Note: the PDK is modified. The flow below ran on ASAP7 with modified .lib files, in which the cells' delays, pin capacitances and power were randomly rescaled. The results are therefore not those of the original ASAP7. The other PDK files (.lef, .gds, wire RC) are unchanged.

**src/rtl/fifo_level_pkg.sv**
```systemverilog
// Shared types and helpers for the level-tracking 1R1W FIFO.
// Holds the priming/run state encoding and the depth calculation.
package fifo_level_pkg;

   typedef enum logic [0:0] {
      PRIME = 1'b0,
      RUN   = 1'b1
   } fifo_state_e;

   localparam int unsigned fifo_min_depth_log2_c = 32'd1;
   localparam int unsigned fifo_max_depth_log2_c = 32'd10;

   function automatic int unsigned fifo_depth(input int unsigned depth_log2);
      return 32'd1 << depth_log2;
   endfunction

endpackage

```
**src/rtl/ram_1r1w_async.sv**
```systemverilog
// Storage array for the FIFO: one synchronous write port, one asynchronous read port.
// Contents are deliberately not reset; the FIFO pointers define which entries are live.
module ram_1r1w_async
   import fifo_level_pkg::*;
#(
   parameter int unsigned width_p      = 32'd25,
   parameter int unsigned depth_log2_p = 32'd3
)(
   input  logic                    clk_i,
   input  logic                    w_v_i,
   input  logic [depth_log2_p-1:0] w_addr_i,
   input  logic [width_p-1:0]      w_data_i,
   input  logic [depth_log2_p-1:0] r_addr_i,
   output logic [width_p-1:0]      r_data_o
);

   localparam int unsigned depth_lp = fifo_depth(depth_log2_p);

   logic [width_p-1:0] mem_r [0:depth_lp-1];

   // Write port: capture data on the rising edge when the write strobe is high.
   always_ff @(posedge clk_i) begin
      if (w_v_i) begin
         mem_r[w_addr_i] <= w_data_i;
      end
   end

   assign r_data_o = mem_r[r_addr_i];

endmodule

```
**src/rtl/fifo_1r1w_level.sv**
```systemverilog
// 1-read/1-write FIFO with occupancy count, almost-full/empty flags, flush and a
// priming mode that withholds output until a fill level is reached.
module fifo_1r1w_level
   import fifo_level_pkg::*;
#(
   parameter int unsigned width_p       = 32'd25,
   parameter int unsigned depth_log2_p  = 32'd3,
   parameter int unsigned prime_level_p = 32'd4,
   parameter int unsigned af_level_p    = 32'd6,
   parameter int unsigned ae_level_p    = 32'd1,
   parameter int unsigned rearm_p       = 32'd1
)(
   input  logic                    clk_i,
   input  logic                    reset_i,
   input  logic                    flush_i,
   input  logic [width_p-1:0]      data_i,
   input  logic                    valid_i,
   output logic                    ready_o,
   output logic [width_p-1:0]      data_o,
   output logic                    valid_o,
   input  logic                    yumi_i,
   output logic [depth_log2_p:0]   count_o,
   output logic                    almost_full_o,
   output logic                    almost_empty_o,
   output logic                    underrun_o
);

   localparam int unsigned depth_lp = fifo_depth(depth_log2_p);
   localparam int unsigned cw_lp    = depth_log2_p + 32'd1;

   localparam bit prime_en_lp = (prime_level_p != 32'd0);
   localparam bit rearm_lp    = (rearm_p != 32'd0);

   // prime_m1 lets "count >= prime" be written as "count > prime-1" without a compare against zero.
   localparam logic [cw_lp-1:0] prime_m1_lp = prime_en_lp ? cw_lp'(prime_level_p - 32'd1) : '0;
   localparam logic [cw_lp-1:0] af_lvl_lp   = cw_lp'(af_level_p);
   localparam logic [cw_lp-1:0] ae_lvl_lp   = cw_lp'(ae_level_p);
   localparam logic [cw_lp-1:0] one_lp      = cw_lp'(32'd1);

   localparam fifo_state_e init_state_lp = prime_en_lp ? PRIME : RUN;

   if ((depth_log2_p < fifo_min_depth_log2_c) || (depth_log2_p > fifo_max_depth_log2_c)) begin : g_bad_depth
      $error("fifo_1r1w_level: depth_log2_p out of range 1..10");
   end
   if (prime_level_p > depth_lp) begin : g_bad_prime
      $error("fifo_1r1w_level: prime_level_p exceeds depth");
   end
   if ((af_level_p < 32'd1) || (af_level_p > depth_lp)) begin : g_bad_af
      $error("fifo_1r1w_level: af_level_p out of range 1..depth");
   end
   if (ae_level_p > (depth_lp - 32'd1)) begin : g_bad_ae
      $error("fifo_1r1w_level: ae_level_p out of range 0..depth-1");
   end
   if (rearm_p > 32'd1) begin : g_bad_rearm
      $error("fifo_1r1w_level: rearm_p must be 0 or 1");
   end

   logic [cw_lp-1:0] wr_ptr_r, rd_ptr_r, count_r;
   logic [cw_lp-1:0] wr_ptr_s, rd_ptr_s, count_s;
   fifo_state_e      state_r, state_s;
   logic             ready_r, valid_r, af_r, ae_r, underrun_r;
   logic             ready_s, valid_s, af_s, ae_s, underrun_s;
   logic             enq_s, deq_s, w_v_s, empty_s, full_s, prime_hit_s;

   assign enq_s = valid_i & ready_r;
   assign deq_s = yumi_i & valid_r;
   assign w_v_s = enq_s & ~flush_i & ~reset_i;

   // Next-state: pointers, count, priming FSM and every registered status flag.
   always_comb begin
      wr_ptr_s    = wr_ptr_r + {{depth_log2_p{1'b0}}, enq_s};
      rd_ptr_s    = rd_ptr_r + {{depth_log2_p{1'b0}}, deq_s};
      count_s     = count_r + {{depth_log2_p{1'b0}}, enq_s} - {{depth_log2_p{1'b0}}, deq_s};
      prime_hit_s = !prime_en_lp || (count_r > prime_m1_lp);
      state_s     = state_r;
      underrun_s  = 1'b0;

      case (state_r)
         PRIME: begin
            if (prime_hit_s) begin
               state_s = RUN;
            end else begin
               state_s = PRIME;
            end
         end
         RUN: begin
            if (rearm_lp && (count_r == one_lp) && deq_s && !enq_s) begin
               state_s    = PRIME;
               underrun_s = 1'b1;
            end else begin
               state_s = RUN;
            end
         end
         default: begin
            state_s = init_state_lp;
         end
      endcase

      empty_s = (wr_ptr_s == rd_ptr_s);
      full_s  = (wr_ptr_s[cw_lp-1] != rd_ptr_s[cw_lp-1]) &&
                (wr_ptr_s[cw_lp-2:0] == rd_ptr_s[cw_lp-2:0]);
      ready_s = !full_s;
      valid_s = !empty_s && (state_s == RUN);
      af_s    = (count_s >= af_lvl_lp);
      ae_s    = (count_s <= ae_lvl_lp);
   end

   // State registers; reset and flush clear the FIFO identically.
   always_ff @(posedge clk_i) begin
      if (reset_i || flush_i) begin
         wr_ptr_r   <= '0;
         rd_ptr_r   <= '0;
         count_r    <= '0;
         state_r    <= init_state_lp;
         ready_r    <= 1'b1;
         valid_r    <= 1'b0;
         af_r       <= 1'b0;
         ae_r       <= 1'b1;
         underrun_r <= 1'b0;
      end else begin
         wr_ptr_r   <= wr_ptr_s;
         rd_ptr_r   <= rd_ptr_s;
         count_r    <= count_s;
         state_r    <= state_s;
         ready_r    <= ready_s;
         valid_r    <= valid_s;
         af_r       <= af_s;
         ae_r       <= ae_s;
         underrun_r <= underrun_s;
      end
   end

   ram_1r1w_async #(
      .width_p      (width_p),
      .depth_log2_p (depth_log2_p)
   ) u_ram (
      .clk_i    (clk_i),
      .w_v_i    (w_v_s),
      .w_addr_i (wr_ptr_r[depth_log2_p-1:0]),
      .w_data_i (data_i),
      .r_addr_i (rd_ptr_r[depth_log2_p-1:0]),
      .r_data_o (data_o)
   );

   assign ready_o        = ready_r;
   assign valid_o        = valid_r;
   assign count_o        = count_r;
   assign almost_full_o  = af_r;
   assign almost_empty_o = ae_r;
   assign underrun_o     = underrun_r;

endmodule

```
**config.mk**
```make
export PLATFORM = asap7
export DESIGN_NAME = fifo_1r1w_level
export DESIGN_NICKNAME = d
export VERILOG_FILES = /design/src/rtl/fifo_level_pkg.sv /design/src/rtl/ram_1r1w_async.sv /design/src/rtl/fifo_1r1w_level.sv
export SDC_FILE = /design/constraint.sdc
export NUM_CORES = 1
export LEC_CHECK = 0
export BUFFER_PORTS_ARGS = -buffer_cell BUFx2_ASAP7_75t_R
export CORE_MARGIN = 1
export CORE_UTILIZATION = 35
export CORNER = TC
export DETAILED_ROUTE_END_ITERATION = 10
export PLACE_DENSITY = 0.63
export REMOVE_ABC_BUFFERS = 1
export SYNTH_ARGS = -nofsm -noshare
export SYNTH_HDL_FRONTEND = slang
export SYNTH_SLANG_ARGS = --single-unit
export TC_NLDM_LIB_FILES = /design/modified/asap7sc7p5t_AO_RVT_TT_nldm_211120.lib /design/modified/asap7sc7p5t_INVBUF_RVT_TT_nldm_220122.lib /design/modified/asap7sc7p5t_OA_RVT_TT_nldm_211120.lib /design/modified/asap7sc7p5t_SIMPLE_RVT_TT_nldm_211120.lib /design/modified/asap7sc7p5t_SEQ_RVT_TT_nldm_220123.lib
export TNS_END_PERCENT = 5
```
**constraint.sdc**
```tcl
# times in ps, capacitances in fF
create_clock -name clk_i -period 942 [get_ports clk_i]
set_input_delay 47.1 -clock clk_i [delete_from_list [all_inputs] [get_ports clk_i]]
set_output_delay 47.1 -clock clk_i [all_outputs]
set_load 2 [all_outputs]
```
**asap7_excerpts/config.mk**
```make
# From asap7/config.mk (excerpt)
# The design's config.mk overrides what is set with ?=.
export DONT_USE_CELLS          = *x1p*_ASAP7* *xp*_ASAP7*
export DONT_USE_CELLS          += SDF* ICG*
export PLACE_DENSITY ?= 0.60
export MIN_ROUTING_LAYER       ?= M2
export MIN_CLK_ROUTING_LAYER   ?= M4
export MAX_ROUTING_LAYER       ?= M7
```
**asap7_excerpts/tech.lef**
```lef
# From asap7/lef/asap7_tech_1x_201209.lef (excerpt)
LAYER M1
  TYPE ROUTING ;
  DIRECTION VERTICAL ;
  PITCH 0.036 ;
  WIDTH 0.018 ;
END M1
LAYER M2
  TYPE ROUTING ;
  DIRECTION HORIZONTAL ;
  WIDTH 0.018 ;
  PITCH 0.045 0.036 ;
END M2
LAYER M3
  TYPE ROUTING ;
  DIRECTION VERTICAL ;
  PITCH 0.036 ;
  WIDTH 0.018 ;
END M3
LAYER M4
  TYPE ROUTING ;
  DIRECTION HORIZONTAL ;
  PITCH 0.048 ;
  WIDTH 0.024 ;
END M4
LAYER M5
  TYPE ROUTING ;
  DIRECTION VERTICAL ;
  PITCH 0.048 ;
  WIDTH 0.024 ;
END M5
LAYER M6
  TYPE ROUTING ;
  DIRECTION HORIZONTAL ;
  PITCH 0.064 ;
  WIDTH 0.032 ;
END M6
LAYER M7
  TYPE ROUTING ;
  DIRECTION VERTICAL ;
  PITCH 0.064 ;
  WIDTH 0.032 ;
  TYPE ROUTING ;
  DIRECTION VERTICAL ;
END M7
# From asap7/lef/asap7sc7p5t_28_R_1x_220121a.lef (excerpt)
SITE asap7sc7p5t
  CLASS CORE ;
  SIZE 0.054 BY 0.270 ;
END asap7sc7p5t
```
**asap7_excerpts/setRC.tcl**
```tcl
# From asap7/setRC.tcl (excerpt)
# kohm/um and fF/um, for estimates until the routed wires are extracted.
set_layer_rc -layer M2 -resistance 4.62311E-02 -capacitance 1.84542E-01
set_layer_rc -layer M3 -resistance 3.63251E-02 -capacitance 1.53955E-01
set_layer_rc -layer M4 -resistance 2.03083E-02 -capacitance 1.89434E-01
set_layer_rc -layer M5 -resistance 1.93005E-02 -capacitance 1.71593E-01
set_layer_rc -layer M6 -resistance 1.18619E-02 -capacitance 1.76146E-01
set_layer_rc -layer M7 -resistance 1.25311E-02 -capacitance 1.47030E-01
set_wire_rc -signal -resistance 3.23151E-02 -capacitance 1.73323E-01
set_wire_rc -clock -resistance 5.13971E-02 -capacitance 1.44549E-01
```
**asap7_excerpts/modified/cells.lib**
```liberty
/* Modified .lib (not the original ASAP7 values) */
/* An excerpt, not the whole library; the values are the modified ones that the flow read. Cells:
   for some kinds of gate, the type with the most total area after synthesis (run 1). Some cells of
   the worst setup path after layout (run 1) are included. Delay tables are given for some arcs of
   that path, cut to the rows and columns near its slews and loads. Where several tables fit an
   arc's edges, the slowest sets its delay; tables that set no delay on this path are left out. The
   other tables are samples, cut to their first index points. Units and nominal conditions, the same
   in each file, are given once. Everything else is left out. */
/* /design/modified/asap7sc7p5t_AO_RVT_TT_nldm_211120.lib (modified) */
library (asap7sc7p5t_AO_RVT_TT_nldm_211120) {
  delay_model : table_lookup;
  capacitive_load_unit (1,ff);
  leakage_power_unit : "1pW";
  time_unit : "1ps";
  voltage_unit : "1V";
  nom_voltage : 0.7;
  lu_table_template (delay_template_7x7_x1) {
    variable_1 : input_net_transition;
    variable_2 : total_output_net_capacitance;
  }
  power_lut_template (power_template_7x7_x1) {
    variable_1 : input_transition_time;
    variable_2 : total_output_net_capacitance;
  }
  cell (AO21x1_ASAP7_75t_R) {
    area : 0.08748;
    leakage_power () {
      value : 149.24;
    }
    pin (Y) {
      direction : output;
      function : "(A1 * A2) + (B)";
      timing () {
        related_pin : "B";
        timing_sense : positive_unate;
        timing_type : combinational;
        when : "(!A1 * A2)";
        cell_fall (delay_template_7x7_x1) {
          index_1 ("20, 40");
          index_2 ("0.72, 1.44, 2.88");
          values ( \
            "24.6174, 27.6486, 32.9208", \
            "28.9417, 32.0751, 37.433" \
          );
        }
      }
      internal_power () {
        related_pin : "B";
        when : "(!A1 * !A2)";
        rise_power (power_template_7x7_x1) {
          index_1 ("5, 10, 20");
          index_2 ("0.72, 1.44");
          values ( \
            "0.150597, 0.156638", \
            "0.144399, 0.150098", \
            "0.138326, 0.143129" \
          );
        }
      }
    }
    pin (A1) {
      direction : input;
      capacitance : 0.600507;
    }
    pin (A2) {
      direction : input;
      capacitance : 0.615622;
    }
    pin (B) {
      direction : input;
      capacitance : 0.616396;
    }
  }
}
/* /design/modified/asap7sc7p5t_INVBUF_RVT_TT_nldm_220122.lib (modified) */
library (asap7sc7p5t_INVBUF_RVT_TT_nldm_211120) {
  lu_table_template (delay_template_7x7_x1) {
    variable_1 : input_net_transition;
    variable_2 : total_output_net_capacitance;
  }
  cell (BUFx2_ASAP7_75t_R) {
    area : 0.0729;
    leakage_power () {
      value : 95.4982;
    }
    pin (Y) {
      direction : output;
      function : "A";
      timing () {
        related_pin : "A";
        timing_sense : positive_unate;
        timing_type : combinational;
        cell_fall (delay_template_7x7_x1) {
          index_1 ("10, 20, 40, 80");
          index_2 ("1.44, 2.88");
          values ( \
            "30.6345, 35.3015", \
            "36.2281, 40.765", \
            "46.0124, 50.8008", \
            "59.5089, 64.6679" \
          );
        }
      }
    }
    pin (A) {
      direction : input;
      capacitance : 0.59305;
    }
  }
  cell (INVx1_ASAP7_75t_R) {
    area : 0.04374;
    leakage_power () {
      value : 51.6704;
    }
    pin (Y) {
      direction : output;
      function : "!A";
      timing () {
        related_pin : "A";
        timing_sense : negative_unate;
        timing_type : combinational;
        cell_fall (delay_template_7x7_x1) {
          index_1 ("160, 320");
          index_2 ("11.52, 23.04");
          values ( \
            "122.532, 178.873", \
            "165.822, 242.629" \
          );
        }
      }
    }
    pin (A) {
      direction : input;
      capacitance : 0.638526;
    }
  }
}
/* /design/modified/asap7sc7p5t_OA_RVT_TT_nldm_211120.lib (modified) */
library (asap7sc7p5t_OA_RVT_TT_nldm_211120) {
  lu_table_template (delay_template_7x7_x1) {
    variable_1 : input_net_transition;
    variable_2 : total_output_net_capacitance;
  }
  cell (OA211x2_ASAP7_75t_R) {
    area : 0.11664;
    leakage_power () {
      value : 120.419;
    }
    pin (Y) {
      direction : output;
      function : "(A1 * B * C) + (A2 * B * C)";
    }
    pin (A1) {
      direction : input;
      capacitance : 0.395355;
    }
    pin (A2) {
      direction : input;
      capacitance : 0.418695;
    }
    pin (B) {
      direction : input;
      capacitance : 0.318988;
    }
    pin (C) {
      direction : input;
      capacitance : 0.327608;
    }
  }
  cell (OA21x2_ASAP7_75t_R) {
    area : 0.10206;
    pin (Y) {
      direction : output;
      function : "(A1 * B) + (A2 * B)";
      timing () {
        related_pin : "A2";
        timing_sense : positive_unate;
        timing_type : combinational;
        cell_fall (delay_template_7x7_x1) {
          index_1 ("10, 20");
          index_2 ("1.44, 2.88");
          values ( \
            "41.9384, 47.7241", \
            "47.1999, 52.9834" \
          );
        }
      }
    }
    pin (A1) {
      direction : input;
      capacitance : 0.449294;
    }
    pin (A2) {
      direction : input;
      capacitance : 0.473762;
    }
    pin (B) {
      direction : input;
      capacitance : 0.46385;
    }
  }
}
/* /design/modified/asap7sc7p5t_SIMPLE_RVT_TT_nldm_211120.lib (modified) */
library (asap7sc7p5t_SIMPLE_RVT_TT_nldm_211120) {
  lu_table_template (delay_template_7x7_x1) {
    variable_1 : input_net_transition;
    variable_2 : total_output_net_capacitance;
  }
  power_lut_template (power_template_7x7_x1) {
    variable_1 : input_transition_time;
    variable_2 : total_output_net_capacitance;
  }
  cell (AND3x1_ASAP7_75t_R) {
    area : 0.08748;
    leakage_power () {
      value : 88.6688;
    }
    pin (Y) {
      direction : output;
      function : "(A * B * C)";
      timing () {
        related_pin : "A";
        timing_sense : positive_unate;
        timing_type : combinational;
        cell_rise (delay_template_7x7_x1) {
          index_1 ("5, 10");
          index_2 ("0.72, 1.44, 2.88");
          values ( \
            "29.3503, 34.4187, 43.0866", \
            "31.0867, 36.2185, 44.7868" \
          );
        }
      }
    }
    pin (A) {
      direction : input;
      capacitance : 0.477702;
    }
    pin (B) {
      direction : input;
      capacitance : 0.447942;
    }
    pin (C) {
      direction : input;
      capacitance : 0.447355;
    }
  }
  cell (FAx1_ASAP7_75t_R) {
    area : 0.20412;
    leakage_power () {
      value : 269.48;
    }
    pin (CON) {
      direction : output;
      function : "(!A * !B) + (!A * !CI) + (!B * !CI)";
      timing () {
        related_pin : "A";
        timing_sense : negative_unate;
        timing_type : combinational;
        cell_rise (delay_template_7x7_x1) {
          index_1 ("5, 10, 20");
          index_2 ("0.72, 1.44");
          values ( \
            "26.6181, 34.4265", \
            "28.8353, 36.7182", \
            "32.8027, 40.6757" \
          );
        }
      }
    }
    pin (SN) {
      direction : output;
      function : "(A * B * !CI) + (A * !B * CI) + (!A * B * CI) + (!A * !B * !CI)";
    }
    pin (A) {
      direction : input;
      capacitance : 1.93658;
    }
    pin (B) {
      direction : input;
      capacitance : 2.11651;
    }
    pin (CI) {
      direction : input;
      capacitance : 1.58413;
    }
  }
  cell (NAND2x1_ASAP7_75t_R) {
    area : 0.08748;
    leakage_power () {
      value : 136.853;
    }
    pin (Y) {
      direction : output;
      function : "(!A) + (!B)";
      timing () {
        related_pin : "A";
        timing_sense : negative_unate;
        timing_type : combinational;
        cell_rise (delay_template_7x7_x1) {
          index_1 ("5, 10");
          index_2 ("0.72, 1.44, 2.88");
          values ( \
            "12.4525, 16.0096, 22.9474", \
            "14.511, 18.1848, 25.0994" \
          );
        }
      }
    }
    pin (A) {
      direction : input;
      capacitance : 0.901067;
    }
    pin (B) {
      direction : input;
      capacitance : 0.901201;
    }
  }
  cell (NOR2x1_ASAP7_75t_R) {
    area : 0.08748;
    leakage_power () {
      value : 116.529;
    }
    pin (Y) {
      direction : output;
      function : "(!A * !B)";
      timing () {
        related_pin : "A";
        timing_sense : negative_unate;
        timing_type : combinational;
        cell_rise (delay_template_7x7_x1) {
          index_1 ("5, 10");
          index_2 ("0.72, 1.44");
          values ( \
            "17.1879, 22.3837", \
            "19.9724, 25.2093" \
          );
        }
      }
      internal_power () {
        related_pin : "B";
        rise_power (power_template_7x7_x1) {
          index_1 ("5, 10, 20");
          index_2 ("0.72, 1.44, 2.88");
          values ( \
            "0.353526, 0.360454, 0.365433", \
            "0.342317, 0.352978, 0.355936", \
            "0.334622, 0.340303, 0.346614" \
          );
        }
      }
    }
    pin (A) {
      direction : input;
      capacitance : 0.941278;
    }
    pin (B) {
      direction : input;
      capacitance : 0.956149;
    }
  }
  cell (OR2x2_ASAP7_75t_R) {
    area : 0.08748;
    leakage_power () {
      value : 195.242;
    }
    pin (Y) {
      direction : output;
      function : "(A) + (B)";
      timing () {
        related_pin : "A";
        timing_sense : positive_unate;
        timing_type : combinational;
        cell_rise (delay_template_7x7_x1) {
          index_1 ("5, 10");
          index_2 ("1.44, 2.88, 5.76");
          values ( \
            "20.1853, 23.8659, 30.4502", \
            "22.11, 25.808, 32.3952" \
          );
        }
      }
    }
    pin (A) {
      direction : input;
      capacitance : 0.547254;
    }
    pin (B) {
      direction : input;
      capacitance : 0.562425;
    }
  }
  cell (XNOR2x2_ASAP7_75t_R) {
    area : 0.16038;
    leakage_power () {
      value : 333.517;
    }
    pin (Y) {
      direction : output;
      function : "(A * B) + (!A * !B)";
      timing () {
        related_pin : "A";
        timing_sense : positive_unate;
        timing_type : combinational;
        when : "B";
        cell_rise (delay_template_7x7_x1) {
          index_1 ("5, 10");
          index_2 ("1.44, 2.88");
          values ( \
            "23.4613, 27.4207", \
            "24.6983, 28.6572" \
          );
        }
      }
    }
    pin (A) {
      direction : input;
      capacitance : 0.933749;
    }
    pin (B) {
      direction : input;
      capacitance : 0.902734;
    }
  }
}
/* /design/modified/asap7sc7p5t_SEQ_RVT_TT_nldm_220123.lib (modified) */
library (asap7sc7p5t_SEQ_RVT_TT_nldm_220123) {
  lu_table_template (delay_template_7x7) {
    variable_1 : input_net_transition;
    variable_2 : total_output_net_capacitance;
  }
  power_lut_template (passive_power_template_7x1) {
    variable_1 : input_transition_time;
  }
  cell (DFFHQNx1_ASAP7_75t_R) {
    area : 0.2916;
    leakage_power () {
      value : 257.305;
    }
    pin (QN) {
      direction : output;
      function : "IQN";
    }
    pin (CLK) {
      direction : input;
      capacitance : 0.488978;
      internal_power () {
        when : "(!D * !QN)";
        fall_power (passive_power_template_7x1) {
          index_1 ("5, 10");
          values ( \
            "0.84354, 0.838495" \
          );
        }
      }
    }
    pin (D) {
      direction : input;
      capacitance : 0.575587;
    }
    ff (IQN,IQNN) {
      clocked_on : "CLK";
      next_state : "!D";
    }
  }
  cell (DFFHQNx3_ASAP7_75t_R) {
    area : 0.32076;
    pin (QN) {
      direction : output;
      function : "IQN";
      timing () {
        related_pin : "CLK";
        timing_sense : non_unate;
        timing_type : rising_edge;
        cell_rise (delay_template_7x7) {
          index_1 ("20, 40, 80");
          index_2 ("11.52, 23.04, 46.08, 92.16");
          values ( \
            "111.023, 134.39, 175.178, 252.336", \
            "117.822, 141.191, 181.979, 259.139", \
            "127.311, 150.681, 191.468, 268.625" \
          );
        }
      }
    }
    pin (CLK) {
      direction : input;
      capacitance : 0.48952;
    }
    pin (D) {
      direction : input;
      capacitance : 0.57544;
    }
    ff (IQN,IQNN) {
      clocked_on : "CLK";
      next_state : "!D";
    }
  }
}
```
# results with the modified .lib
# After elaboration in Yosys (flattened, before gate mapping)
# Memory sizes are Yosys's and may differ from the RTL's. A register that Yosys moved wholly into a read port is not among the register bits.
# Index checks and enable logic that the tools add are counted.
# totals
input_bits	30
regBits	18
ramBits	200
rom_bits	0
latch_bits	0
out_inout_bits	34
memories	1
# mem_list
memory	depth	word_bits	rd	rd_ports_with_merged_regs	write_ports	line	rtl
u_ram.mem_r	8	25	1	1	1	ram_1r1w_async.sv:19	logic [width_p-1:0] mem_r [0:depth_lp-1];
# classes
magnitude_cmp	3
muxes	7
n_bitwise	7
n_shift	0
addsub	4
eq_ne	4
multipliers	0
div_mod_pow	0
n_reduce_logical	9
# op_table
cell	count
4-bit by 1-bit adder with 4-bit output	3
1-bit two-way mux	5
1-bit bitwise AND	4
4-bit by 1-bit equality test with 1-bit output (second input constant)	1
4-bit equality test	1
4-bit by 3-bit >= comparator with 1-bit output (second input constant)	1
4-bit by 2-bit > comparator with 1-bit output (second input constant)	1
4-bit by 1-bit less-or-equal comparator with 1-bit output (second input constant)	1
1-bit logical AND	4
4-bit by 1-bit subtractor with 4-bit output	1
3-bit equality test	1
1-bit logical NOT	3
3-bit two-way mux	1
1-bit NOT	3
1-bit one-hot mux with 2 select lines	1
2-bit OR reduction	1
1-bit logical OR	1
1-bit != test	1

# Longest topological paths before layout
# Gate-level depths: netlist (run 1).
# logic_depth
depth_word	6
mapped_depth	11
mapped_depth_nobuf	10

# Modules after synthesis
# From an unflattened synthesis (run 1), not the netlist that was laid out.
# unflattened
cells_unflattened	1117
hier_area_um2	143.248
# modules_own_cells
mod	area_each_um2	instances	seq_area_each_um2	cells_per_inst
ram_1r1w_async	129.995	1	58.320	1020
fifo_1r1w_level	13.253	1	5.249	97

# Worst setup path after synthesis (run 1)
# No wires, ideal clock.
# synth_timing
path_kind	reg2reg
start	register valid_r (netlist: valid_o)
end	register ae_r (netlist: almost_empty_o)
arrival_ps	481.1
period_less_slack_ps	507.6
slack_ps	434.4
n_path_buf	1
setup_time_ps	26.5
path_stages_with_launch	12
cell_sequence	DFFHQNx1 INVx4 OA211x2 BUFx6f NOR2x1 OR2x2 FAx1 XNOR2x2 XNOR2x2 AND2x2 NOR2x1 OA31x2
# synth_between
elab_chain_cells	3
# synth_lines
item	line	rtl
from (decl)	fifo_1r1w_level.sv:61	logic ready_r, valid_r, af_r, ae_r, underrun_r;
from (signal assigned)	fifo_1r1w_level.sv:126	valid_r <= valid_s;
1-bit bitwise AND	fifo_1r1w_level.sv:66	assign deq_s = yumi_i & valid_r;
4-bit by 1-bit subtractor with 4-bit output	fifo_1r1w_level.sv:73	count_s = count_r + {{depth_log2_p{1'b0}}, enq_s} - {{depth_log2_p{1'b0}}, deq_s};
4-bit by 1-bit less-or-equal comparator with 1-bit output	fifo_1r1w_level.sv:105	ae_s = (count_s <= ae_lvl_lp);
to (signal assigned)	fifo_1r1w_level.sv:128	ae_r <= ae_s;
to (decl)	fifo_1r1w_level.sv:61	
# Every way passes these cells.
# A chain may end at the register's enable or synchronous reset.

# Use of the excerpt's cells after synthesis (run 1)
# synth_cells_by_type
cell	count	total_area_um2
DFFHQNx1	218	63.569
AO21x1	226	19.770
NOR2x1	204	17.846
OA211x2	79	9.215
NAND2x1	75	6.561
BUFx2	71	5.176
INVx1	89	3.893
OA21x2	28	2.858
OR2x2	28	2.449
XNOR2x2	6	0.962
AND3x1	9	0.787
FAx1	1	0.204
types not in the excerpt (20)	108	12.160
total	1142	145.450

# Cell delays on the worst setup path of the routed design (run 1)
# Extracted parasitics: loads include the wires, and delays are computed at the effective capacitance, not at the whole load.
# layout_launch
path_kind	reg2out
launch_clock_arrival_ps	163.5
# layout_arcs
cell	arc	edges	wire_delay_in_ps	input_slew_ps	fanout	load_cap_fF	arc_delay_ps	out_arrival_ps
DFFHQNx3	CLK->QN	rise->rise	0.0	26.8	42	37.97	159.4	322.9
INVx1	A->Y	rise->fall	6.4	173.2	28	21.47	174.0	503.3
OA211x2	C->Y	fall->fall	3.6	246.0	1	0.75	169.1	676.0
AO21x1	B->Y	fall->fall	0.1	34.4	1	0.53	26.9	702.9
OA21x2	A2->Y	fall->fall	0.0	12.4	1	1.55	43.5	746.5
BUFx2	A->Y	fall->fall	0.4	23.2	1	2.24	40.3	787.2
# layout_capture
arrival_ps	787.4
required_ps	894.9
slack_ps	107.5

# results with the modified .lib
==> results of run 1 <==
## flip-flops by register name, indices dropped and copies added, names as in the netlist
signal,cells
wr_ptr_r,4
almost_full_o,1
almost_empty_o,1
count_o,4
ready_o,1
underrun_o,1
valid_o,1
rd_ptr_r,4
state_r,1
u_ram.mem_r,200
## worst max-delay path: stages (launching register included)
cell	delay (ps)
DFFHQNx3_ASAP7_75t_R	159
INVx1_ASAP7_75t_R	174
OA211x2_ASAP7_75t_R	169
AO21x1_ASAP7_75t_R	27
OA21x2_ASAP7_75t_R	44
BUFx2_ASAP7_75t_R	40
## logic make-up after synthesis
group           after synthesis  share of synthesized area
flops                       218                      0.437
simple gates                368                      0.226
compound gates              371                      0.255
buf+inv                     176                     0.0720
fa+ha+maj                     1                    0.00140
xor+xnor                      8                    0.00882
## metrics by stage
| step | hold slack, ps | setup slack, ps | utilization | std cells |
|---|---|---|---|---|
| 3_5_place_dp | 87.5 | 282 | 0.362 | 1283 |
| 4_1_cts | 1.46 | 102 | 0.398 | 1440 |
| 6_report | 8.73 | 108 | 0.398 | 1441 |
| 5_1_grt | 0.533 | 73.2 | 0.398 | 1441 |
| 2_1_floorplan | 48.4 | -153 | - | 1058 |
| 3_3_place_gp | 85.8 | 287 | 0.362 | 1283 |
## cells in the final DEF, fill, tap and decap left out
cell,count
INVx2_ASAP7_75t_R,2
AO32x1_ASAP7_75t_R,1
OR4x1_ASAP7_75t_R,1
OR2x2_ASAP7_75t_R,28
BUFx8_ASAP7_75t_R,29
INVx3_ASAP7_75t_R,1
BUFx3_ASAP7_75t_R,9
DFFHQNx3_ASAP7_75t_R,2
XNOR2x2_ASAP7_75t_R,6
XOR2x2_ASAP7_75t_R,2
AND2x2_ASAP7_75t_R,7
AO21x1_ASAP7_75t_R,226
NOR2x2_ASAP7_75t_R,1
OR3x1_ASAP7_75t_R,28
OA31x2_ASAP7_75t_R,3
INVx4_ASAP7_75t_R,1
INVx1_ASAP7_75t_R,88
AO31x2_ASAP7_75t_R,3
DFFHQNx1_ASAP7_75t_R,216
BUFx2_ASAP7_75t_R,188
BUFx4_ASAP7_75t_R,3
OA21x2_ASAP7_75t_R,28
AND4x2_ASAP7_75t_R,1
OA211x2_ASAP7_75t_R,79
OAI21x1_ASAP7_75t_R,26
BUFx6f_ASAP7_75t_R,3
AND5x1_ASAP7_75t_R,4
AND4x1_ASAP7_75t_R,4
AND3x1_ASAP7_75t_R,9
NAND2x1_ASAP7_75t_R,75
OR5x1_ASAP7_75t_R,2
FAx1_ASAP7_75t_R,1
BUFx10_ASAP7_75t_R,1
NOR3x1_ASAP7_75t_R,4
NOR2x1_ASAP7_75t_R,204
AOI211x1_ASAP7_75t_R,3
AOI21x1_ASAP7_75t_R,2
## final timing paths
| path | startpoint | endpoint | slack, ps |
|---|---|---|---|
| worst max-delay path | rd_ptr_r[0]$_SDFF_PP0_ | data_o[9] | 108 |
| worst min-delay path | data_i[16] | u_ram.mem_r[6][16]$_DFFE_PP_ | 9 |
| worst max register to register | rd_ptr_r[0]$_SDFF_PP0_ | valid_o$_SDFF_PP0_ | 308 |
| worst min register to register | count_o[1]$_SDFF_PP0_ | underrun_o$_SDFF_PP0_ | 94 |
## layer usage
metal / vias up / share of wire / routed length (um) / GRT usage
M7: - / 0 / 0 / 0
M6: 0 / 0 / 0 / 0
M5: 0 / 0.020 / 58 / 0.0115
M4: 75 / 0.061 / 177 / 0.0156
M3: 308 / 0.47 / 1370 / 0.141
M2: 5257 / 0.45 / 1310 / 0.170
M1: 4060 / - / - / -
## power breakdown
part	total [W]	switching [W]	internal [W]
sequential	0.000463	0.0000148	0.000448
clock	0.000318	0.0000977	0.000220
combinational	0.000121	0.0000358	0.0000846
total	0.000901	0.000148	0.000752
## cell type report
cell class	instances	area, um^2
fill	2089	248
multi-input combinational	748	71.4
sequential	218	63.6
timing repair buffer	189	14.1
clock buffer	44	6.39
tap	150	4.37
inverter	92	4.13
==> summary.txt, run 1 <==
Route
  • Wirelength, routed: 2.92 mm
  • Average via count per standard cell: 6.73
  • Iter 0 DRT Violations: 208
  • Post-route ant nets: 0
  • Overall via count from detail_route: 9700
  • Drt pass-1 iters: 3
  • Routed length per placed instance: 2.02 um
  • Number of design rule violations left after detail routing: 0

Clock network
  • Total clock sinks: 218
  • Count of cells resized by post-cts repair: 0
  • Setup Fix Bufs, Post-CTS: 0
  • Clock Tree Root: BUFx4_ASAP7_75t_R
  • Clock input transition at the sequential cells of the worst setup and hold paths: 27 ps
  • TritonCTS clock tree: built
  • Clock H-tree levels: 1
  • Number of buffers added to fix hold violations after cts: 113
  • Max Root-Sink Buffers: 3
  • CTS Buf Count: 26
  • Clock Latency Late Sink: 163 ps

Synth
  • Asr flop ratio synth: 0
  • Post-synthesis average cell area: 0.127 um^2
  • Portion of the post-synthesis area used by sequential elements: 0.437
  • Post-Syn Instances: 1142
  • Post-synth top flop: DFFHQNx1_ASAP7_75t_R
  • Library cells used by synthesis: 32
  • Post-Syn Area: 145 um^2
  • Number of synthesized register bits: 218
  • Biggest area consumer among synthesized cells: DFFHQNx1_ASAP7_75t_R
  • Ranking of synthesized cells by instance count: 226 x AO21x1_ASAP7_75t_R, 218 x DFFHQNx1_ASAP7_75t_R, 204 x NOR2x1_ASAP7_75t_R, 89 x INVx1_ASAP7_75t_R, 79 x OA211x2_ASAP7_75t_R
  • Number of synthesis warnings: 1
  • Library cell with the highest instance count after synthesis: AO21x1_ASAP7_75t_R
  • Synth area leaders: DFFHQNx1_ASAP7_75t_R 44%, AO21x1_ASAP7_75t_R 14%, NOR2x1_ASAP7_75t_R 12%
  • Top-area cell type share of the netlist area: 0.437

Die
  • Horizontal die dimension: 22.4 um
  • Starting density of the core: 0.353
  • Die Span Y: 22.4 um
  • Die area: 501 um^2
  • Num ports: 64
  • Core box area: 412 um^2
  • FP Rows: 75

Power
  • Leakage: 167 nW
  • Total chip power: 0.000901 W
  • Worst vdd rail ir drop: 1.43 mV
  • Pwr dens: 5490 mW/mm^2

Placement
  • I/O Buffers: 63
  • Half-perimeter wire length after detailed placement: 1.65 mm
  • Final Wtd Congestion: 0.534
  • Total placed instance area: 149 um^2

Timing
  • Transition time at the pin with the least slew margin: 290 ps
  • Clock skew after layout: 14.4 ps
  • Number of max-slew violations in the final report: 0
  • Tcrit/Tclk final: 0.886
  • Final number of hold-violating endpoints: 0
  • Setup TNS: 0 ps
  • Final setup violation count: 0
  • Highest achievable clock rate: 1200 MHz
  • Worst relative slew slack: 0.0927
  • Unrepaired setup endpoints after global routing: false
  • Final critical delay including setup and external delays: 834 ps

Setup path
  • Crit path capture type: primary output
  • Crit start category: register
  • Worst endpoint required time: 895 ps
  • Crit path max fanout: 42
  • Data arrival at the endpoint of the critical path: 787 ps
  • Critical Setup Path Class: register to primary output
  • Depth of the most critical reg-to-reg path: 5

GRT
  • Pin count of the biggest net entering global routing: 89
  • Global-route usage over all layers: 0.0698
  • First-pass GRT wire length: 4.63 mm
  • Via count of the first global-routing pass: 9112
  • Final global-route overflow total: 0

Finish
  • Area added between synthesis and finish: 12.8%
  • Post-route cell area: 164 um^2
  • Fraction of final layout cells with drive strength greater than 1: 0.308
  • Total Nets Final: 1306
  • Antenna diode count: 0

Worst hold path
  • Worst hold path stage count: 5
  • Hold/Removal Path Class: input port to register

Run status
  • Outcome: completed

Run
  • Max Cap Viol: 0
(Power assumes the default switching activity.)
==> inputs of run 2 (changes only) <==
GPL_ROUTABILITY_DRIVEN = 1   (was not set)
PLACE_DENSITY = 0.65   (was 0.63)
clock period = 715 ps   (was 942 ps; I/O delays follow)
# results with the modified .lib
==> run 2 against run 1 <==
  * Flip-flop and latch count unchanged
  * Critical path depth unchanged
  * Setup slack worse by 81 ps
  * Clock skew is 3.1 ps lower
  * Register-to-register slack worse by 120 ps
  * Routed wire length is 0.99% higher
  * Worst hold slack worse by 1.8 ps
  * Clock power up 25%
  * Critical endpoint is now data_o[24]
  * Highest routed layer unchanged
==> summary.txt, run 2 (same netlist as run 1, synthesis figures left out) <==
Run status
  • Outcome: completed

Finish
  • Register bank with the most flops: u_ram.mem_r
  • Area added between synthesis and finish: 14.4%
  • Total Nets Final: 1335
  • Flip-flop count of the largest register, all copies and words added: 200
  • Most frequent cells in the layout: 226 x AO21x1_ASAP7_75t_R, 216 x DFFHQNx1_ASAP7_75t_R, 213 x BUFx2_ASAP7_75t_R, 204 x NOR2x1_ASAP7_75t_R, 88 x INVx1_ASAP7_75t_R
  • Antenna diode count: 0
  • Fraction of final layout cells with drive strength greater than 1: 0.323
  • FILL cells: 2035
  • Most frequent standard cell in the layout excluding fill and tap cells: AO21x1_ASAP7_75t_R

Setup path
  • Crit path max fanout: 38
  • Worst endpoint required time: 679 ps
  • Data arrival at the endpoint of the critical path: 653 ps
  • Crit path capture type: primary output
  • Critical Setup Path Class: register to primary output
  • Crit start category: register

Die
  • Die area: 501 um^2
  • Starting density of the core: 0.353
  • Num ports: 64
  • Die Span Y: 22.4 um
  • Core box area: 412 um^2
  • FP Rows: 75
  • Horizontal die dimension: 22.4 um

Placement
  • Final Wtd Congestion: 0.528
  • I/O Buffers: 63
  • Half-perimeter wire length after detailed placement: 1.72 mm

Power
  • Net load switching power: 0.000196 W
  • Share of total power in combinational logic: 0.143
  • Switching fraction of total power: 0.166
  • Pwr dens: 7070 mW/mm^2
  • Portion of total power attributed to the clock network: 0.339
  • Cell-internal power: 0.000980 W
  • Reg power frac: 0.518
  • Leakage: 170 nW
  • Total chip power: 0.00118 W
  • Worst vdd rail ir drop: 2.00 mV

GRT
  • Pin count of the biggest net entering global routing: 57
  • First-pass GRT wire length: 4.67 mm
  • Final global-route overflow total: 0
  • Global-route usage over all layers: 0.0702
  • Via count of the first global-routing pass: 9174

Route
  • Post-route ant nets: 0
  • Routed length on M4: 170 um
  • Wirelength, routed: 2.94 mm
  • Overall via count from detail_route: 9989
  • M3 routed WL: 1.36 mm
  • Routed length per placed instance: 2.00 um
  • Drt pass-1 iters: 4
  • DRT M2 WL: 1.34 mm
  • Number of design rule violations left after detail routing: 0
  • Iter 0 DRT Violations: 214
  • Average via count per standard cell: 6.79

Clock network
  • Setup Fix Bufs, Post-CTS: 0
  • Clock input transition at the sequential cells of the worst setup and hold paths: 26 ps
  • Clock Latency Late Sink: 160 ps
  • Total clock sinks: 218
  • TritonCTS clock tree: built
  • Clock Tree Root: BUFx4_ASAP7_75t_R
  • Clock H-tree levels: 1
  • Max Root-Sink Buffers: 3
  • CTS Buf Count: 25

Worst hold path
  • Hold/Removal Path Class: input port to register

Timing
  • Unrepaired setup endpoints after global routing: false
  • Final number of hold-violating endpoints: 0
  • Hold Worst Slack: 6.89 ps
  • Final critical delay including setup and external delays: 688 ps
  • Highest achievable clock rate: 1450 MHz
  • Worst relative slew slack: 0.182
  • Tcrit/Tclk final: 0.963
  • Transition time at the pin with the least slew margin: 262 ps
  • Final setup violation count: 0
  • Clock skew after layout: 11.3 ps
  • Number of max-slew violations in the final report: 0

Run
  • Max Cap Viol: 0
==> run 2: cell type report <==
class / count / area, um^2 / share of cell area
inverter: 92 / 4.16 / 0.0250
tap: 150 / 4.37 / 0.0263
clock buffer: 43 / 6.01 / 0.0361
timing repair buffer: 219 / 16.7 / 0.101
multi-input combinational: 748 / 71.4 / 0.429
clock inverter: 1 / 0.0729 / 0.000438
sequential: 218 / 63.6 / 0.382
==> run 2: path summary, 6_finish.rpt <==
path	from	end	slack (ps)	cells past startpoint
hold / removal	data_i[21]	u_ram.mem_r[2][21]$_DFFE_PP_	7	5
hold reg to reg	count_o[1]$_SDFF_PP0_	underrun_o$_SDFF_PP0_	93	1
setup reg to reg	rd_ptr_r[1]$_SDFF_PP0_	valid_o$_SDFF_PP0_	190	6
setup / recovery	rd_ptr_r[1]$_SDFF_PP0_	data_o[24]	27	5
==> run 2: power groups by stage <==
| stage | logic (W) | registers, W | clock network [W] |
|---|---|---|---|
| after floorplan | 0.000115 | 0.000630 | 0 |
| after global placement | 0.000144 | 0.000632 | 0 |
| after detailed placement | 0.000144 | 0.000632 | 0 |
| after CTS | 0.000168 | 0.000610 | 0.000403 |
| after global routing | 0.000176 | 0.000611 | 0.000416 |
| final | 0.000168 | 0.000610 | 0.000399 |
==> run 2: worst max-delay path: stages (launching register included) <==
cell and delay [ps]:
DFFHQNx3_ASAP7_75t_R 139, BUFx3_ASAP7_75t_R 110, OA211x2_ASAP7_75t_R 118, OR3x1_ASAP7_75t_R 34
OA21x2_ASAP7_75t_R 34, BUFx2_ASAP7_75t_R 40
==> run 2: what timing repair did <==
item                                   4_1_cts  5_1_grt
gates resized for setup                      1        3
hold buffers                               134        3
pin swaps                                    0        0
endpoints found under the hold margin      212       16
setup endpoints to repair                   21        5
==> run 2: per-stage QoR <==
step           std cells  area (um^2)  utilization  setup TNS [ps]  setup WS, ps
5_1_grt             1471          166        0.404               0         0.875
3_5_place_dp        1290          150        0.364               0           172
2_1_floorplan       1058          139            -          -10689          -369
4_1_cts             1468          166        0.403               0          27.3
3_3_place_gp        1290          150        0.364               0           172
6_report            1471          166        0.404               0          26.6
==> run 2: metal layers <==
layer  up-vias  part of all wire  track usage
M1        4119                 -            -
M2        5427              0.46        0.177
M3         373              0.46        0.139
M4          70             0.058       0.0120
M5           0             0.024       0.0131
M6           0                 0            0
M7           -                 0            0
==> inputs of run 3 (changes only) <==
PLACE_DENSITY = 0.63   (was 0.65)
clock period = 750 ps   (was 715 ps; I/O delays follow)
# results with the modified .lib
==> run 3 against run 2 <==
  * Clock-buffer cell count down 2
  * Cell area down 0.21%
  * Clock power fell by 8.0%
  * Global-route usage fell by 0.33 points
  * Combinational power fell by 4%
  * Final cell count barely moved
  * Die area did not move
  * Critical path depth unchanged
  * Routed wire length down 4.9%
  * First-iteration DRC count down 8.4%
  * Setup slack better by 32 ps
  * Non-clock buffer count is 2 higher
  * Critical path type unchanged
  * Critical endpoint is now data_o[19]
  * Largest cell class unchanged
==> summary.txt, run 3 (same netlist as run 1, synthesis figures left out) <==
Route
  • DRT M2 WL: 1.25 mm
  • Post-route ant nets: 0
  • Number of design rule violations left after detail routing: 0
  • Routed length per placed instance: 1.90 um
  • Average via count per standard cell: 6.65
  • Overall via count from detail_route: 9782
  • Wirelength, routed: 2.80 mm
  • Routed length on M4: 150 um
  • Drt pass-1 iters: 4
  • M3 routed WL: 1.32 mm
  • Iter 0 DRT Violations: 196

Die
  • FP Rows: 75
  • Num ports: 64
  • Die area: 501 um^2
  • Die Span Y: 22.4 um
  • Horizontal die dimension: 22.4 um
  • Core box area: 412 um^2
  • Starting density of the core: 0.353

Setup path
  • Worst endpoint required time: 713 ps
  • Launch instance of the worst register-to-register path: rd_ptr_r[1]$_SDFF_PP0_
  • Critical Setup Path Class: register to primary output
  • Data arrival at the endpoint of the critical path: 654 ps
  • Worst setup path start: rd_ptr_r[1]$_SDFF_PP0_
  • Crit path max fanout: 52
  • Crit start category: register
  • Crit path capture type: primary output

Placement
  • Half-perimeter wire length after detailed placement: 1.63 mm
  • I/O Buffers: 63
  • Final Wtd Congestion: 0.525
  • Total placed instance area: 150 um^2

Timing
  • Hold Worst Slack: 13.3 ps
  • Clock skew after layout: 10.6 ps
  • Setup TNS: 0 ps
  • Transition time at the pin with the least slew margin: 257 ps
  • Final number of hold-violating endpoints: 0
  • Final critical delay including setup and external delays: 692 ps
  • Final setup violation count: 0
  • Unrepaired setup endpoints after global routing: false
  • Tcrit/Tclk final: 0.922
  • Number of max-slew violations in the final report: 0
  • Worst relative slew slack: 0.196
  • Highest achievable clock rate: 1450 MHz

Run status
  • Outcome: completed

Power
  • Total chip power: 0.00111 W
  • Worst vdd rail ir drop: 1.76 mV
  • Pwr dens: 6680 mW/mm^2
  • Leakage: 169 nW

Finish
  • Most frequent standard cell in the layout excluding fill and tap cells: AO21x1_ASAP7_75t_R
  • Flip-flop count of the largest register, all copies and words added: 200
  • Antenna diode count: 0
  • Register bank with the most flops: u_ram.mem_r
  • Total Nets Final: 1337
  • Area added between synthesis and finish: 14.2%
  • Final design utilization: 0.403
  • Most frequent cells in the layout: 226 x AO21x1_ASAP7_75t_R, 216 x DFFHQNx1_ASAP7_75t_R, 216 x BUFx2_ASAP7_75t_R, 204 x NOR2x1_ASAP7_75t_R, 88 x INVx1_ASAP7_75t_R
  • Post-route cell area: 166 um^2
  • Fraction of final layout cells with drive strength greater than 1: 0.324

GRT
  • Via count of the first global-routing pass: 9107
  • M3 demand-to-capacity share in global routing: 0.135
  • First-pass GRT wire length: 4.49 mm
  • Global-route usage over all layers: 0.0669
  • Busiest grt layer: M2
  • Pin count of the biggest net entering global routing: 80
  • GR Util M2: 0.161
  • Final global-route overflow total: 0
  • GR Layer Usage M4: 0.0140

Clock network
  • TritonCTS clock tree: built
  • Clock Latency Late Sink: 160 ps
  • Total clock sinks: 218
  • Max Root-Sink Buffers: 3
  • Clock input transition at the sequential cells of the worst setup and hold paths: 26 ps
  • Clock H-tree levels: 1
  • CTS Buf Count: 25
  • Clock Tree Root: BUFx4_ASAP7_75t_R

Worst hold path
  • Source of the worst hold timing path: flush_i
  • Hold/Removal Path Class: input port to register

Run
  • Max Cap Viol: 0
==> run 3: changes by cell type in the layout (fill, tap and decap cells not counted), sizes merged <==
cell,change
INV,+1
==> run 3: path summary, 6_finish.rpt <==
check / to / slack [ps] / cells past startpoint
worst max-delay path: data_o[19] / 58 / 5
worst min register to register: underrun_o$_SDFF_PP0_ / 95 / 1
worst min-delay path: almost_full_o$_SDFF_PP0_ / 13 / 4
worst max register to register: valid_o$_SDFF_PP0_ / 230 / 5
==> run 3: report_power, final <==
group          total (W)  leakage (nW)  internal, W  switching (W)
clock network   0.000367          5.28     0.000244       0.000123
registers       0.000581          53.2     0.000562      0.0000186
logic           0.000161           110     0.000115      0.0000459
==> run 3: routing by layer <==
metal / vias up / part of all wire
M7: - / 0
M6: 0 / 0
M5: 0 / 0.029
M4: 76 / 0.054
M3: 300 / 0.47
M2: 5284 / 0.45
M1: 4122 / -
==> run 3: critical path: stages, from the launching register on <==
cell	delay (ps)
DFFHQNx3_ASAP7_75t_R	127
INVx4_ASAP7_75t_R	89
OA211x2_ASAP7_75t_R	142
OR3x1_ASAP7_75t_R	34
OA21x2_ASAP7_75t_R	32
BUFx2_ASAP7_75t_R	39
==> run 3: repair_timing <==
| action | in CTS | in global routing |
|---|---|---|
| setup endpoints to repair | 0 | 5 |
| setup buffers | 0 | 0 |
| resized for setup | 0 | 1 |
| endpoints found under the hold margin | 216 | 9 |
| hold buffers | 138 | 2 |
==> run 3: through the flow <==
stage / instances / worst slack (ps)
2_1_floorplan: 1058 / -335
3_3_place_gp: 1289 / 212
3_5_place_dp: 1289 / 216
4_1_cts: 1470 / 41.5
5_1_grt: 1472 / 25.4
6_report: 1472 / 58.3
==> run 3: cell type report <==
class / count / area, um^2
Clock inverter: 2 / 0.160
Clock buffer: 41 / 5.66
Multi-Input combinational cell: 748 / 71.4
Inverter: 92 / 4.14
Tap cell: 150 / 4.37
Fill cell: 2023 / 246
Timing Repair Buffer: 221 / 16.7
Sequential cell: 218 / 63.6
